<file path="src/rtl/bpsk_pkg.sv">
// Shared state encoding, default constants and width helper for the BPSK transmit path.
package bpsk_pkg;

  typedef enum logic [2:0] {
    StIdle     = 3'd0,
    StFetch    = 3'd1,
    StPreamble = 3'd2,
    StPayload  = 3'd3,
    StGap      = 3'd4
  } bpsk_state_e;

  localparam int unsigned SampleNumberDef    = 256;
  localparam int unsigned DataWidthDef       = 12;
  localparam logic [7:0]  PreamblePatternDef = 8'b1010_1011;

  // Never returns zero so a counter over a single value still gets one bit.
  function automatic int unsigned bpsk_width(input int unsigned n);
    return (n <= 2) ? 1 : $clog2(n);
  endfunction

endpackage

</file>
<file path="src/rtl/bpsk_symbol_timer.sv">
// Sample counter for one sine period; wrap marks the last sample of a symbol.
module bpsk_symbol_timer import bpsk_pkg::*; #(
  parameter int unsigned SAMPLE_NUMBER = SampleNumberDef
) (
  input  logic                                 clk,
  input  logic                                 rst_n,
  input  logic                                 en,
  input  logic                                 clr,
  output logic [bpsk_width(SAMPLE_NUMBER)-1:0] idx,
  output logic                                 wrap
);

  localparam int unsigned IdxW = bpsk_width(SAMPLE_NUMBER);

  logic [IdxW-1:0] idx_q, idx_d;

  // Power-of-two period, so the natural overflow is the wrap to zero.
  always_comb begin
    idx_d = idx_q;
    if (clr) begin
      idx_d = '0;
    end else if (en) begin
      idx_d = idx_q + 1'b1;
    end
  end

  always_ff @(posedge clk) begin
    if (!rst_n) begin
      idx_q <= '0;
    end else begin
      idx_q <= idx_d;
    end
  end

  assign idx  = idx_q;
  assign wrap = en && (idx_q == IdxW'(SAMPLE_NUMBER - 1));

endmodule

</file>
<file path="src/rtl/bpsk_tx_scheduler.sv">
// Frame sequencer driving the BPSK modulator: fetch, optional preamble, payload, gap.
// Optional preamble is built when BPSK_TX_PREAMBLE_EN is defined.
module bpsk_tx_scheduler import bpsk_pkg::*; #(
  parameter int unsigned SAMPLE_NUMBER   = SampleNumberDef,
  parameter int unsigned DATA_WIDTH      = DataWidthDef,
  parameter int unsigned FRAME_WORDS_MAX = 16,
  parameter int unsigned GAP_SYMBOLS     = 4
`ifdef BPSK_TX_PREAMBLE_EN
  ,
  parameter int unsigned             PREAMBLE_LEN     = 8,
  parameter logic [PREAMBLE_LEN-1:0] PREAMBLE_PATTERN = PreamblePatternDef
`endif
) (
  input  logic                                   clk,
  input  logic                                   rst_n,
  input  logic                                   start,
  input  logic [bpsk_width(FRAME_WORDS_MAX+1)-1:0] frame_len,
  input  logic [DATA_WIDTH-1:0]                  s_data,
  input  logic                                   s_valid,
  output logic                                   s_ready,
  output logic                                   mod_en,
  output logic [bpsk_width(SAMPLE_NUMBER)-1:0]   mod_sample_idx,
  output logic                                   mod_bit,
  output logic                                   mod_sym_start,
  output logic                                   busy,
  output logic                                   done,
  output logic                                   underrun
);

  localparam int unsigned IdxW = bpsk_width(SAMPLE_NUMBER);
  localparam int unsigned LenW = bpsk_width(FRAME_WORDS_MAX + 1);
  localparam int unsigned BitW = bpsk_width(DATA_WIDTH);
  localparam int unsigned GapW = bpsk_width(GAP_SYMBOLS);
`ifdef BPSK_TX_PREAMBLE_EN
  localparam int unsigned PreW = bpsk_width(PREAMBLE_LEN);
  localparam bpsk_state_e FirstTx = StPreamble;
`else
  localparam bpsk_state_e FirstTx = StPayload;
`endif

  bpsk_state_e           state_q, state_d;
  logic [LenW-1:0]       len_q, len_d, fetched_q, fetched_d, sent_q, sent_d;
  logic [DATA_WIDTH-1:0] shift_q, shift_d, hold_q, hold_d;
  logic                  hold_valid_q, hold_valid_d, completed_q, completed_d;
  logic [BitW-1:0]       bit_q, bit_d;
  logic [GapW-1:0]       gap_q, gap_d;
`ifdef BPSK_TX_PREAMBLE_EN
  logic [PreW-1:0]       pre_q, pre_d;
`endif

  logic            timer_en, timer_clr, sym_wrap, take;
  logic [IdxW-1:0] sample_idx;

  assign timer_en  = (state_q == StPreamble) || (state_q == StPayload) || (state_q == StGap);
  assign timer_clr = !timer_en;

  bpsk_symbol_timer #(
    .SAMPLE_NUMBER(SAMPLE_NUMBER)
  ) u_timer (
    .clk  (clk),
    .rst_n(rst_n),
    .en   (timer_en),
    .clr  (timer_clr),
    .idx  (sample_idx),
    .wrap (sym_wrap)
  );

  always_comb begin
    state_d      = state_q;
    len_d        = len_q;
    fetched_d    = fetched_q;
    sent_d       = sent_q;
    shift_d      = shift_q;
    hold_d       = hold_q;
    hold_valid_d = hold_valid_q;
    completed_d  = completed_q;
    bit_d        = bit_q;
    gap_d        = gap_q;
`ifdef BPSK_TX_PREAMBLE_EN
    pre_d        = pre_q;
`endif
    s_ready      = 1'b0;
    mod_en       = 1'b0;
    mod_bit      = 1'b0;
    done         = 1'b0;
    underrun     = 1'b0;
    take         = 1'b0;

    // Prefetch into the single holding register while a symbol stream is running.
    if ((state_q == StPreamble) || (state_q == StPayload)) begin
      s_ready = !hold_valid_q && (fetched_q < len_q);
      take    = s_valid && s_ready;
      if (take) begin
        hold_d       = s_data;
        hold_valid_d = 1'b1;
        fetched_d    = fetched_q + 1'b1;
      end
    end

    unique case (state_q)
      StIdle: begin
        if (start && (frame_len != '0) && (frame_len <= LenW'(FRAME_WORDS_MAX))) begin
          len_d        = frame_len;
          fetched_d    = '0;
          sent_d       = '0;
          hold_valid_d = 1'b0;
          completed_d  = 1'b0;
          state_d      = StFetch;
        end
      end
      StFetch: begin
        s_ready = 1'b1;
        if (s_valid) begin
          shift_d   = s_data;
          fetched_d = LenW'(1);
          sent_d    = LenW'(1);
          bit_d     = '0;
`ifdef BPSK_TX_PREAMBLE_EN
          pre_d     = '0;
`endif
          state_d   = FirstTx;
        end
      end
`ifdef BPSK_TX_PREAMBLE_EN
      StPreamble: begin
        mod_en  = 1'b1;
        mod_bit = PREAMBLE_PATTERN[pre_q];
        if (sym_wrap) begin
          if (pre_q == PreW'(PREAMBLE_LEN - 1)) begin
            pre_d   = '0;
            state_d = StPayload;
          end else begin
            pre_d = pre_q + 1'b1;
          end
        end
      end
`endif
      StPayload: begin
        mod_en  = 1'b1;
        mod_bit = shift_q[0];
        if (sym_wrap) begin
          if (bit_q == BitW'(DATA_WIDTH - 1)) begin
            bit_d = '0;
            gap_d = '0;
            if (sent_q == len_q) begin
              completed_d = 1'b1;
              state_d     = StGap;
            end else if (hold_valid_q) begin
              shift_d      = hold_q;
              hold_valid_d = 1'b0;
              sent_d       = sent_q + 1'b1;
            end else begin
              underrun = 1'b1;
              state_d  = StGap;
            end
          end else begin
            bit_d   = bit_q + 1'b1;
            shift_d = shift_q >> 1;
          end
        end
      end
      StGap: begin
        if (sym_wrap) begin
          if (gap_q == GapW'(GAP_SYMBOLS - 1)) begin
            done    = completed_q;
            state_d = StIdle;
          end else begin
            gap_d = gap_q + 1'b1;
          end
        end
      end
      default: state_d = StIdle;
    endcase
  end

  always_ff @(posedge clk) begin
    if (!rst_n) begin
      state_q      <= StIdle;
      len_q        <= '0;
      fetched_q    <= '0;
      sent_q       <= '0;
      shift_q      <= '0;
      hold_q       <= '0;
      hold_valid_q <= 1'b0;
      completed_q  <= 1'b0;
      bit_q        <= '0;
      gap_q        <= '0;
`ifdef BPSK_TX_PREAMBLE_EN
      pre_q        <= '0;
`endif
    end else begin
      state_q      <= state_d;
      len_q        <= len_d;
      fetched_q    <= fetched_d;
      sent_q       <= sent_d;
      shift_q      <= shift_d;
      hold_q       <= hold_d;
      hold_valid_q <= hold_valid_d;
      completed_q  <= completed_d;
      bit_q        <= bit_d;
      gap_q        <= gap_d;
`ifdef BPSK_TX_PREAMBLE_EN
      pre_q        <= pre_d;
`endif
    end
  end

  // ROM address is parked at zero whenever the modulator is disabled.
  assign mod_sample_idx = mod_en ? sample_idx : '0;
  assign mod_sym_start  = mod_en && (sample_idx == '0);
  assign busy           = (state_q != StIdle);

endmodule

</file>
<file path="config.mk">
export PLATFORM = ihp-sg13g2
export DESIGN_NAME = bpsk_tx_scheduler
export DESIGN_NICKNAME = d
export VERILOG_FILES = /design/src/rtl/bpsk_pkg.sv /design/src/rtl/bpsk_symbol_timer.sv /design/src/rtl/bpsk_tx_scheduler.sv
export SDC_FILE = /design/constraint.sdc
export NUM_CORES = 1
export LEC_CHECK = 0
export BUFFER_PORTS_ARGS = -buffer_cell sg13g2_buf_1
export CORE_MARGIN = 24
export CORE_UTILIZATION = 39
export DETAILED_ROUTE_END_ITERATION = 7
export GPL_TIMING_DRIVEN = 1
export MAX_ROUTING_LAYER = Metal4
export PLACE_DENSITY_LB_ADDON = 0.05
export SLEW_MARGIN = 25
export SYNTH_ARGS = -nofsm -noshare
export SYNTH_HDL_FRONTEND = slang
export SYNTH_HIERARCHICAL = 1
export SYNTH_SLANG_ARGS = --single-unit
</file>
<file path="constraint.sdc">
create_clock -name clk -period 2.2 [get_ports clk]
set_input_delay 0.22 -clock clk [delete_from_list [all_inputs] [get_ports clk]]
set_output_delay 0.22 -clock clk [all_outputs]
set_load 0.005 [all_outputs]
</file>
<file path="ihp-sg13g2_excerpts/config.mk">
# From ihp-sg13g2/config.mk (excerpt)
# A value set with ?= is a default, which the design's own settings replace.
export DONT_USE_CELLS += \
sg13g2_lgcp_1 \
sg13g2_sighold \
sg13g2_slgcp_1 \
sg13g2_dfrbp_2
export MIN_ROUTING_LAYER    ?= Metal2
export MAX_ROUTING_LAYER    ?= Metal5
</file>
<file path="ihp-sg13g2_excerpts/tech.lef">
# From ihp-sg13g2/lef/sg13g2_tech.lef (excerpt)
LAYER Metal1
  TYPE ROUTING ;
  DIRECTION HORIZONTAL ;
  PITCH 0.42 ;
  WIDTH 0.16 ;
END Metal1
LAYER Metal2
  TYPE ROUTING ;
  DIRECTION VERTICAL ;
  PITCH 0.48 ;
  WIDTH 0.20 ;
END Metal2
LAYER Metal3
  TYPE ROUTING ;
  DIRECTION HORIZONTAL ;
  PITCH 0.42 ;
  WIDTH 0.20 ;
END Metal3
LAYER Metal4
  TYPE ROUTING ;
  DIRECTION VERTICAL ;
  PITCH 0.48 ;
  WIDTH 0.20 ;
END Metal4
LAYER Metal5
  TYPE ROUTING ;
  DIRECTION HORIZONTAL ;
  PITCH 0.42 ;
  WIDTH 0.20 ;
END Metal5
# From ihp-sg13g2/lef/sg13g2_stdcell.lef (excerpt)
SITE CoreSite
  CLASS CORE ;
  SIZE 0.48 BY 3.78 ;
END CoreSite
</file>
<file path="ihp-sg13g2_excerpts/setRC.tcl">
# From ihp-sg13g2/setRC.tcl (excerpt)
# kohm/um and pF/um, for estimates until the routed wires are extracted.
set_layer_rc -layer Metal2 -resistance 2.53519E-03 -capacitance 1.69121E-04
set_layer_rc -layer Metal3 -resistance 1.54329E-03 -capacitance 1.82832E-04
set_layer_rc -layer Metal4 -resistance 6.31424E-04 -capacitance 1.66454E-04
set_layer_rc -layer Metal5 -resistance 6.84051E-04 -capacitance 8.57431E-05
set_wire_rc -signal -resistance 2.07259E-03 -capacitance 1.73072E-04
set_wire_rc -clock -resistance 2.48603E-03 -capacitance 1.44812E-04
</file>
<file path="ihp-sg13g2_excerpts/cells.lib">
/* Excerpt of the cell library that the flow read, with its values unchanged. Cells: for some kinds
   of gate, the type with the most instances after synthesis (run 1). It also covers part of the
   worst setup path after layout (run 1). Some of that path's arcs have their delay table, with only
   the index points near the path's slews and loads. Everything else is left out. */
/* ihp-sg13g2/lib/sg13g2_stdcell_typ_1p20V_25C.lib */
library (sg13g2_stdcell_typ_1p20V_25C) {
  delay_model : table_lookup;
  capacitive_load_unit (1,pf);
  leakage_power_unit : "1pW";
  time_unit : "1ns";
  voltage_unit : "1V";
  input_threshold_pct_fall : 50;
  input_threshold_pct_rise : 50;
  nom_temperature : 25;
  nom_voltage : 1.2;
  output_threshold_pct_fall : 50;
  output_threshold_pct_rise : 50;
  slew_lower_threshold_pct_fall : 20;
  slew_lower_threshold_pct_rise : 20;
  slew_upper_threshold_pct_fall : 80;
  slew_upper_threshold_pct_rise : 80;
  operating_conditions (sg13g2_stdcell_typ_1p20V_25C) {
    process : 1;
    temperature : 25;
    voltage : 1.2;
  }
  lu_table_template (TIMING_DELAY_7x7ds1) {
    variable_1 : input_net_transition;
    variable_2 : total_output_net_capacitance;
  }
  cell (sg13g2_a21oi_1) {
    area : 9.072;
    pin (Y) {
      direction : "output";
      function : "!((A1*A2)+B1)";
      max_capacitance : 0.3;
      timing () {
        related_pin : "A1";
        timing_sense : negative_unate;
        timing_type : combinational;
        cell_rise (TIMING_DELAY_7x7ds1) {
          index_1 ("0.0186, 0.0966, 0.174, 0.3294");
          index_2 ("0.001, 0.0234");
          values ( \
            "0.0469102, 0.178703", \
            "0.0726478, 0.211162", \
            "0.0867366, 0.238452", \
            "0.104241, 0.286579" \
          );
        }
      }
    }
    pin (A1) {
      direction : "input";
      capacitance : 0.00301392;
    }
    pin (A2) {
      direction : "input";
      capacitance : 0.00304949;
    }
    pin (B1) {
      direction : "input";
      capacitance : 0.00287829;
    }
  }
  cell (sg13g2_and3_1) {
    area : 12.7008;
    pin (X) {
      direction : "output";
      function : "(A*B*C)";
      max_capacitance : 0.3;
      timing () {
        related_pin : "B";
        timing_sense : positive_unate;
        timing_type : combinational;
        cell_rise (TIMING_DELAY_7x7ds1) {
          index_1 ("0.0186, 0.0966");
          index_2 ("0.001, 0.0234, 0.039");
          values ( \
            "0.0991048, 0.174572, 0.218677", \
            "0.129781, 0.205969, 0.250111" \
          );
        }
      }
    }
    pin (A) {
      direction : "input";
      capacitance : 0.00253572;
    }
    pin (B) {
      direction : "input";
      capacitance : 0.00251441;
    }
    pin (C) {
      direction : "input";
      capacitance : 0.00252248;
    }
  }
  cell (sg13g2_buf_8) {
    area : 23.5872;
    pin (X) {
      direction : "output";
      function : "A";
      max_capacitance : 2.4;
      timing () {
        related_pin : "A";
        timing_sense : positive_unate;
        timing_type : combinational;
        cell_rise (TIMING_DELAY_7x7ds1) {
          index_1 ("0.174, 0.3294");
          index_2 ("0.001, 0.1872");
          values ( \
            "0.118276, 0.194256", \
            "0.153844, 0.234287" \
          );
        }
      }
    }
    pin (A) {
      direction : "input";
      capacitance : 0.00856578;
    }
  }
  cell (sg13g2_dfrbpq_1) {
    area : 48.9888;
    cell_leakage_power : 510.516;
    pin (Q) {
      direction : "output";
      function : "IQ";
      max_capacitance : 0.3;
      timing () {
        related_pin : "CLK";
        timing_sense : non_unate;
        timing_type : rising_edge;
        cell_fall (TIMING_DELAY_7x7ds1) {
          index_1 ("0.0186, 0.0966");
          index_2 ("0.001, 0.0234, 0.039");
          values ( \
            "0.154285, 0.209118, 0.243731", \
            "0.191894, 0.246853, 0.281603" \
          );
        }
      }
    }
    pin (CLK) {
      direction : "input";
      capacitance : 0.00276968;
    }
    pin (D) {
      direction : "input";
      capacitance : 0.00141962;
    }
    pin (RESET_B) {
      direction : "input";
      capacitance : 0.00508666;
    }
    ff (IQ,IQN) {
      clear : "RESET_B'";
      clocked_on : "CLK";
      next_state : "D";
    }
  }
  cell (sg13g2_mux2_2) {
    area : 19.9584;
    pin (X) {
      direction : "output";
      function : "(!S*A0)+(S*A1)";
      max_capacitance : 0.6;
      timing () {
        related_pin : "A1";
        timing_sense : positive_unate;
        timing_type : combinational;
        cell_rise (TIMING_DELAY_7x7ds1) {
          index_1 ("0.0186, 0.0966");
          index_2 ("0.001, 0.0468");
          values ( \
            "0.0843377, 0.16754", \
            "0.120523, 0.205087" \
          );
        }
      }
    }
    pin (A0) {
      direction : "input";
      capacitance : 0.00277208;
    }
    pin (A1) {
      direction : "input";
      capacitance : 0.00287527;
    }
    pin (S) {
      direction : "input";
      capacitance : 0.00504218;
    }
  }
  cell (sg13g2_nand3_1) {
    area : 9.072;
    cell_leakage_power : 87.1848;
    pin (Y) {
      direction : "output";
      function : "!(A*B*C)";
      max_capacitance : 0.3;
    }
    pin (A) {
      direction : "input";
      capacitance : 0.00287977;
    }
    pin (B) {
      direction : "input";
      capacitance : 0.00300949;
    }
    pin (C) {
      direction : "input";
      capacitance : 0.00297917;
    }
  }
  cell (sg13g2_nand4_1) {
    area : 10.8864;
    pin (Y) {
      direction : "output";
      function : "!(A*B*C*D)";
      max_capacitance : 0.3;
      timing () {
        related_pin : "B";
        timing_sense : negative_unate;
        timing_type : combinational;
        cell_fall (TIMING_DELAY_7x7ds1) {
          index_1 ("0.0186, 0.0966");
          index_2 ("0.001, 0.0234");
          values ( \
            "0.0712232, 0.249198", \
            "0.0971045, 0.281225" \
          );
        }
      }
    }
    pin (A) {
      direction : "input";
      capacitance : 0.00287103;
    }
    pin (B) {
      direction : "input";
      capacitance : 0.00301034;
    }
    pin (C) {
      direction : "input";
      capacitance : 0.00302907;
    }
    pin (D) {
      direction : "input";
      capacitance : 0.00299934;
    }
  }
  cell (sg13g2_nor2_1) {
    area : 7.2576;
    pin (Y) {
      direction : "output";
      function : "!(A+B)";
      max_capacitance : 0.3;
      timing () {
        related_pin : "A";
        timing_sense : negative_unate;
        timing_type : combinational;
        cell_rise (TIMING_DELAY_7x7ds1) {
          index_1 ("0.0966, 0.174");
          index_2 ("0.001, 0.0234");
          values ( \
            "0.0656106, 0.20404", \
            "0.078468, 0.231196" \
          );
        }
      }
    }
    pin (A) {
      direction : "input";
      capacitance : 0.00304068;
    }
    pin (B) {
      direction : "input";
      capacitance : 0.00291906;
    }
  }
  cell (sg13g2_o21ai_1) {
    area : 9.072;
    cell_leakage_power : 126.64;
    pin (Y) {
      direction : "output";
      function : "!((A1+A2)*B1)";
      max_capacitance : 0.3;
    }
    pin (A1) {
      direction : "input";
      capacitance : 0.00337155;
    }
    pin (A2) {
      direction : "input";
      capacitance : 0.0033406;
    }
    pin (B1) {
      direction : "input";
      capacitance : 0.00320963;
    }
  }
}
</file>
# == The excerpt's cells in the synthesized netlist (run 1) ==
# synth_cells_by_type
cell,n,area_um2
dfrbpq_1,58,2841.4
o21ai_1,48,435.5
nand3_1,40,362.9
nand4_1,29,315.7
a21oi_1,26,235.9
nor2_1,19,137.9
and3_1,7,88.9
buf_8,4,94.3
mux2_2,1,20.0
other types (27),208,2086.4
all cells,440,6618.7

# == Worst setup path after layout (run 1), arc by arc ==
# Loads are pin plus wire capacitance. Wire resistance can move a delay away from a plain table lookup.
# layout_path_start
kind,reg-to-reg
launch_clk_at_ns,0.3395
# layout_arcs
cell,arc,edges,wire_delay_in_ns,in_slew_ns,fanout,load_cap_pF,arc_delay_ns,t_out_ns
dfrbpq_1,CLK->Q,rise->fall,0.0000,0.0330,8,0.0342,0.2399,0.5794
nor2_1,A->Y,fall->rise,0.0001,0.1100,2,0.0074,0.1080,0.6874
and2_1,B->X,rise->rise,0.0000,0.0840,4,0.0160,0.1433,0.8307
or2_2,A->X,rise->rise,0.0001,0.0761,5,0.0243,0.1336,0.9644
and4_1,A->X,rise->rise,0.0005,0.0628,2,0.0078,0.1561,1.1210
and3_1,B->X,rise->rise,0.0001,0.0559,2,0.0102,0.1448,1.2660
mux2_2,A1->X,rise->rise,0.0002,0.0588,3,0.0158,0.1300,1.3961
nand2_1,B->Y,rise->fall,0.0001,0.0527,3,0.0185,0.1228,1.5191
a21oi_1,B1->Y,fall->rise,0.0001,0.1316,6,0.0341,0.2907,1.8099
buf_8,A->X,rise->rise,0.0007,0.3030,8,0.0410,0.1647,1.9752
nand4_1,B->Y,rise->fall,0.0009,0.0447,1,0.0042,0.1055,2.0816
a21oi_1,A1->Y,fall->rise,0.0000,0.1012,1,0.0027,0.0840,2.1657
# layout_path_end
t_arrival_ns,2.1657
t_required_ns,2.4043
slack_ns,0.2386

==> impl_metrics.toml, run 1 <==
[layout]
antenna_cells = 0
stdcell_count = 559
layout-drive-gt1-share_pct = 4.83
final_nets = 576
area_delta_synth_final_pct = 15.6

[critical_path]
worstRegToRegCells = 11
critical_path_arrival_ns = 2.17
startpoint_type = "flip-flop"
crit_fanout = 8
path_class = "reg2reg"
endpoint_kind = "flip-flop"
worst-endpoint-required_ns = 2.40

[routing]
drt_iter0_drc = 172
wl_mm = 13.8
post_drt_wl_per_cell_um = 24.7
final_antenna_net_count = 0
via_per_inst = 6.07
drc = 0
firstDrtPassIters = 4
vias = 3393

[timing]
drv_fanout = 1
worst_pin_slew_ns = 0.404
setup_slack_ns = 0.239
setup_viol = 0
min_period_over_period_pct = 89.2
clock_skew_ns = 0.00866
max_freq_ghz = 0.510
rsz0062_at_grt = "false"
slew_headroom_pct = 83.9
fin_setup_tns_ns = 0
period_needed_ns = 1.96
hold_viol = 0
maxSlewViolCount = 0

[clock_network]
cts_tree = "done"
clockRootBuffer = "buf_4"
path_clk_slew_ns = 0.03
cts.sinks = 58
postCtsSetupBuffers = 0
h-tree-depth = 4
cts_made_buffers = 17
cts_buffer_depth = 2
clk_latency_ns = 0.34

[floorplan]
num_rows = 33
die-area_sq_um = 31800
die_w_um = 178
core_sq_um = 16200
initial_core_util_pct = 40.8
taps = 0
io_pins = 36
die_h_um = 178

[placed_design]
numPlacedInstances = 536
pre_cts_ws_ns = 0.261
dp_hpwl_mm = 10.8
place_congestion = 0.595
portBuffers = 35

[status]
status = "complete, but fails checks"
violations = "fanout limit"

[logic_synthesis]
syn_area_sq_um = 6620
ys_ff_latch = 58
yosysMostFrequentCell = "dfrbpq_1"
ys.warnings.count = 4
synth_top_area_share_pct = 42.9
ys_seq_area_share_pct = 42.9
synth.area.top_cells = "dfrbpq_1 43%, o21ai_1 6.6%, nand3_1 5.5%, nand4_1 4.8%, and2_1 4.1%"
yosysTopAreaCell = "dfrbpq_1"
synthFlopType = "dfrbpq_1"
synth_cell_types = 36
avgSynthCellArea_sq_um = 15.0
syn_inst = 440
synthTopCellsByCount = "58 x dfrbpq_1, 48 x o21ai_1, 40 x nand3_1, 33 x nand2_1, 30 x and2_1"

[global_routing]
grt-ovfl-total = 0
grt_pass1_vias = 3473
antenna_found_initial = 0
grt_max_degree = 17
grt_pass1_wl_mm = 22.4
grt_use_total_pct = 8.69

[flow_run]
drv_cap = 0

[min_path]
min_path_type = "in2reg"
min_delay_path_depth = 3

[power_and_ir_drop]
leakagePower_uw = 0.559
power_density_nw_per_um2 = 386
ir_drop_mv = 3.48
-- registers in the layout (all words and copies together), names as in the netlist, 2 cells and up --
name and cells:
len_q 5, state_q 3, fetched_q 5, hold_q 12
sent_q 5, gap_q 2, shift_q 12, bit_q 4
u_timer/idx 8
-- layout make-up --
class / instances / area [sq um]
Fill cell: 1014 / 8580
Timing Repair Buffer: 69 / 519
Tie cell: 58 / 421
Inverter: 14 / 81.6
Sequential cell: 58 / 2840
Multi-Input combinational cell: 337 / 3360
Clock inverter: 6 / 32.7
Clock buffer: 17 / 392
-- cells in the final DEF, fill, tap and decap left out, types with 26 or more instances in the layout --
cell and n:
o21ai_1 48, dfrbpq_1 58, nand2_1 33, and2_1 30, nand3_1 40, a21oi_1 26
nand4_1 29, buf_1 67, tiehi 58
-- through the flow --
stage / hold WS [ns] / area [sq um] / power (uW) / util, %
final: 0.0623 / 7650 / 2950 / 47.1
after global routing: 0.0390 / 7650 / 3100 / 47.1
after CTS: 0.0436 / 7640 / 2980 / 47.1
after detailed placement: 0.283 / 7210 / 2080 / 44.5
after global placement: 0.285 / 7210 / 2070 / 44.5
after floorplan: 0.270 / 7030 / 1970 / -
-- final timing paths --
check | startpoint | end | slack [ns]
worst max-delay path | state_q[0] | shift_q[3] | 0.24
worst min register to register | hold_q[9] | hold_q[9] | 0.29
worst min-delay path | s_data[0] | hold_q[0] | 0.06
worst max register to register | state_q[0] | shift_q[3] | 0.24
-- worst max-delay path, stage by stage, from the launching register on --
cell and delay, ns:
dfrbpq_1 0.24, nor2_1 0.11, and2_1 0.14, or2_2 0.13, and4_1 0.16, and3_1 0.14
mux2_2 0.13, nand2_1 0.12, a21oi_1 0.29, buf_8 0.16, nand4_1 0.11, a21oi_1 0.08
-- per-layer routing --
layer / up-vias / wire length, um / global-route usage (%)
Metal2: 1528 / 7650 / 16.0
Metal5: - / 0 / -
Metal4: 0 / 281 / 0
Metal1: 1788 / - / -
Metal3: 77 / 5880 / 9.73
-- where the power goes --
group | internal [uW] | switching (uW)
registers | 1520 | 38.9
logic | 192 | 319
clock network | 556 | 328
total | 2270 | 687
-- logic make-up after synthesis --
logic type,count (synthesis),synth area share (%)
AND/OR/NAND/NOR,222,31.3
AO/OA/AOI/OAI,91,13.4
flip-flops,58,42.9
buffers and inverters,43,6.20
multiplexers,13,3.59
XOR/XNOR,11,2.41
other,2,0.219
-- repair_timing --
action / CTS / global route
setup endpoints to repair: 0 / 2
resized for setup: 0 / 3
hold buffers: 0 / 0
Note: power is estimated with default switching activity, not from simulation.
==> run 2: changes to the inputs <==
- clock period: 2.2 -> 2 ns (I/O delays scaled with it)
==> run 2 against run 1 <==
Against the previous run:
- the flow still finishes with violations (fanout limit)
- global-route usage rose by 0.28 points
- combinational power increased by 15%
- largest cell class unchanged
- total power is 11% higher
- highest routed layer unchanged
- register-to-register slack about the same
- clock skew shrank 0.0036 ns
- non-clock buffer count grew 5
- critical path type is now reg2out
==> impl_metrics.toml, run 2 (synthesized netlist as in run 1, its figures left out) <==
[status]
status = "complete, but fails checks"
violations = "fanout limit"

[global_routing]
grt_use_total_pct = 8.97
grt_pass1_vias = 3560
antenna_found_initial = 0
grt_max_degree = 17
grt-ovfl-total = 0
grt_pass1_wl_mm = 23.3

[placed_design]
place_congestion = 0.594
dp_hpwl_mm = 11.0
portBuffers = 35
pre_cts_ws_ns = 0.113

[clock_network]
cts_tree = "done"
cts_made_buffers = 17
clk_latency_ns = 0.33
h-tree-depth = 4
path_clk_slew_ns = 0.03
cts.sinks = 58
clockRootBuffer = "buf_4"
cts_buffer_depth = 2

[routing]
firstDrtPassIters = 6
via_per_inst = 6.03
drc = 0
post_drt_wl_per_cell_um = 25.3
drt_iter0_drc = 282
vias = 3401
final_antenna_net_count = 0
wl_mm = 14.3

[floorplan]
initial_core_util_pct = 40.8
taps = 0
die_w_um = 178
core_sq_um = 16200
die_h_um = 178
die-area_sq_um = 31800
io_pins = 36
num_rows = 33

[timing]
maxSlewViolCount = 0
setup_viol = 0
setup_slack_ns = 0.192
clock_skew_ns = 0.00505
hold_viol = 0
period_needed_ns = 1.81
rsz0062_at_grt = "true"
drv_fanout = 1
worst_pin_slew_ns = 0.358
max_freq_ghz = 0.553
slew_headroom_pct = 85.7
min_period_over_period_pct = 90.4

[power_and_ir_drop]
p_seq_share_pct = 52.2
share_clk_of_total_power_pct = 29.8
ir_drop_mv = 5.65
leakagePower_uw = 0.555
p_sw_uw = 768
p_int_uw = 2500
power_density_nw_per_um2 = 425
pwr-share-comb_pct = 18.0
swShare_pct = 23.5

[min_path]
min_path_type = "in2reg"
min_delay_path_depth = 3

[critical_path]
critical_path_arrival_ns = 1.61
crit_fanout = 7
path_class = "reg2out"
startpoint_type = "flip-flop"
worstRegToRegCells = 11
worst-endpoint-required_ns = 1.80
endpoint_kind = "primary output"

[layout]
finalCoreUtilization_pct = 47.4
final_nets = 581
final_common_cell = "buf_1"
layout-drive-gt1-share_pct = 5.50
final_cell_mix = "70 x buf_1, 58 x dfrbpq_1, 58 x tiehi"
antenna_cells = 0
area_delta_synth_final_pct = 16.3

[flow_run]
drv_cap = 0
[run 2: cell types whose count changed in the layout (fill, tap and decap cells not counted)]
cell | before | now
nand2_2 | 0 | 1
nand2_1 | 33 | 32
buf_2 | 1 | 3
a21oi_1 | 26 | 25
a21oi_2 | 0 | 1
buf_1 | 67 | 70
[run 2: area by class of cell]
cell class,count,area [sq um]
tie,58,421
fill,1014,8530
clock inverter,6,32.7
sequential,58,2840
timing repair buffer,74,559
clock buffer,17,392
inverter,14,81.6
multi-input combinational,337,3370
[run 2: worst max-delay path, stage by stage, from the launching register on]
cell and delay (ns):
dfrbpq_1 0.18, nor2_1 0.08, and2_1 0.13, or2_2 0.13, and4_1 0.15, and3_1 0.16
buf_2 0.13, nand3_1 0.11, nor3_1 0.11, buf_1 0.10
[run 2: per-stage QoR]
step | cells | power, uW | area, sq um | setup TNS [ns] | hold WS [ns]
final | 564 | 3270 | 7700 | 0 | 0.0468
after global routing | 564 | 3440 | 7700 | -0.00221 | 0.0327
after CTS | 563 | 3290 | 7670 | 0 | 0.0311
after detailed placement | 540 | 2300 | 7240 | 0 | 0.287
after global placement | 540 | 2290 | 7240 | 0 | 0.285
after floorplan | 496 | 2170 | 7030 | 0 | 0.270
[run 2: power groups by stage]
stage | clock, uW | sequential, uW | combinational (uW)
2_1_floorplan | 0 | 1720 | 448
3_3_place_gp | 0 | 1720 | 566
3_5_place_dp | 0 | 1720 | 572
4_1_cts | 1000 | 1710 | 576
5_1_grt | 1060 | 1710 | 665
6_report | 975 | 1710 | 589
[run 2: metal layers]
layer	GRT usage [%]	wire length, um
Metal5	-	0
Metal3	9.72	6010
Metal2	16.9	7750
Metal4	0.0571	529
[run 2: path summary, 6_finish.rpt]
path	from	end	slack (ns)
worst max-delay path	state_q[1]	done	0.19
worst min-delay path	s_data[0]	hold_q[0]	0.05
worst max register to register	state_q[1]	sent_q[4]	0.24
worst min register to register	hold_q[9]	hold_q[9]	0.29
[run 2: repair_timing]
action / CTS / global route
resized for setup: 0 / 5
hold buffers: 0 / 0
setup buffers: 0 / 1
setup endpoints to repair: 0 / 14
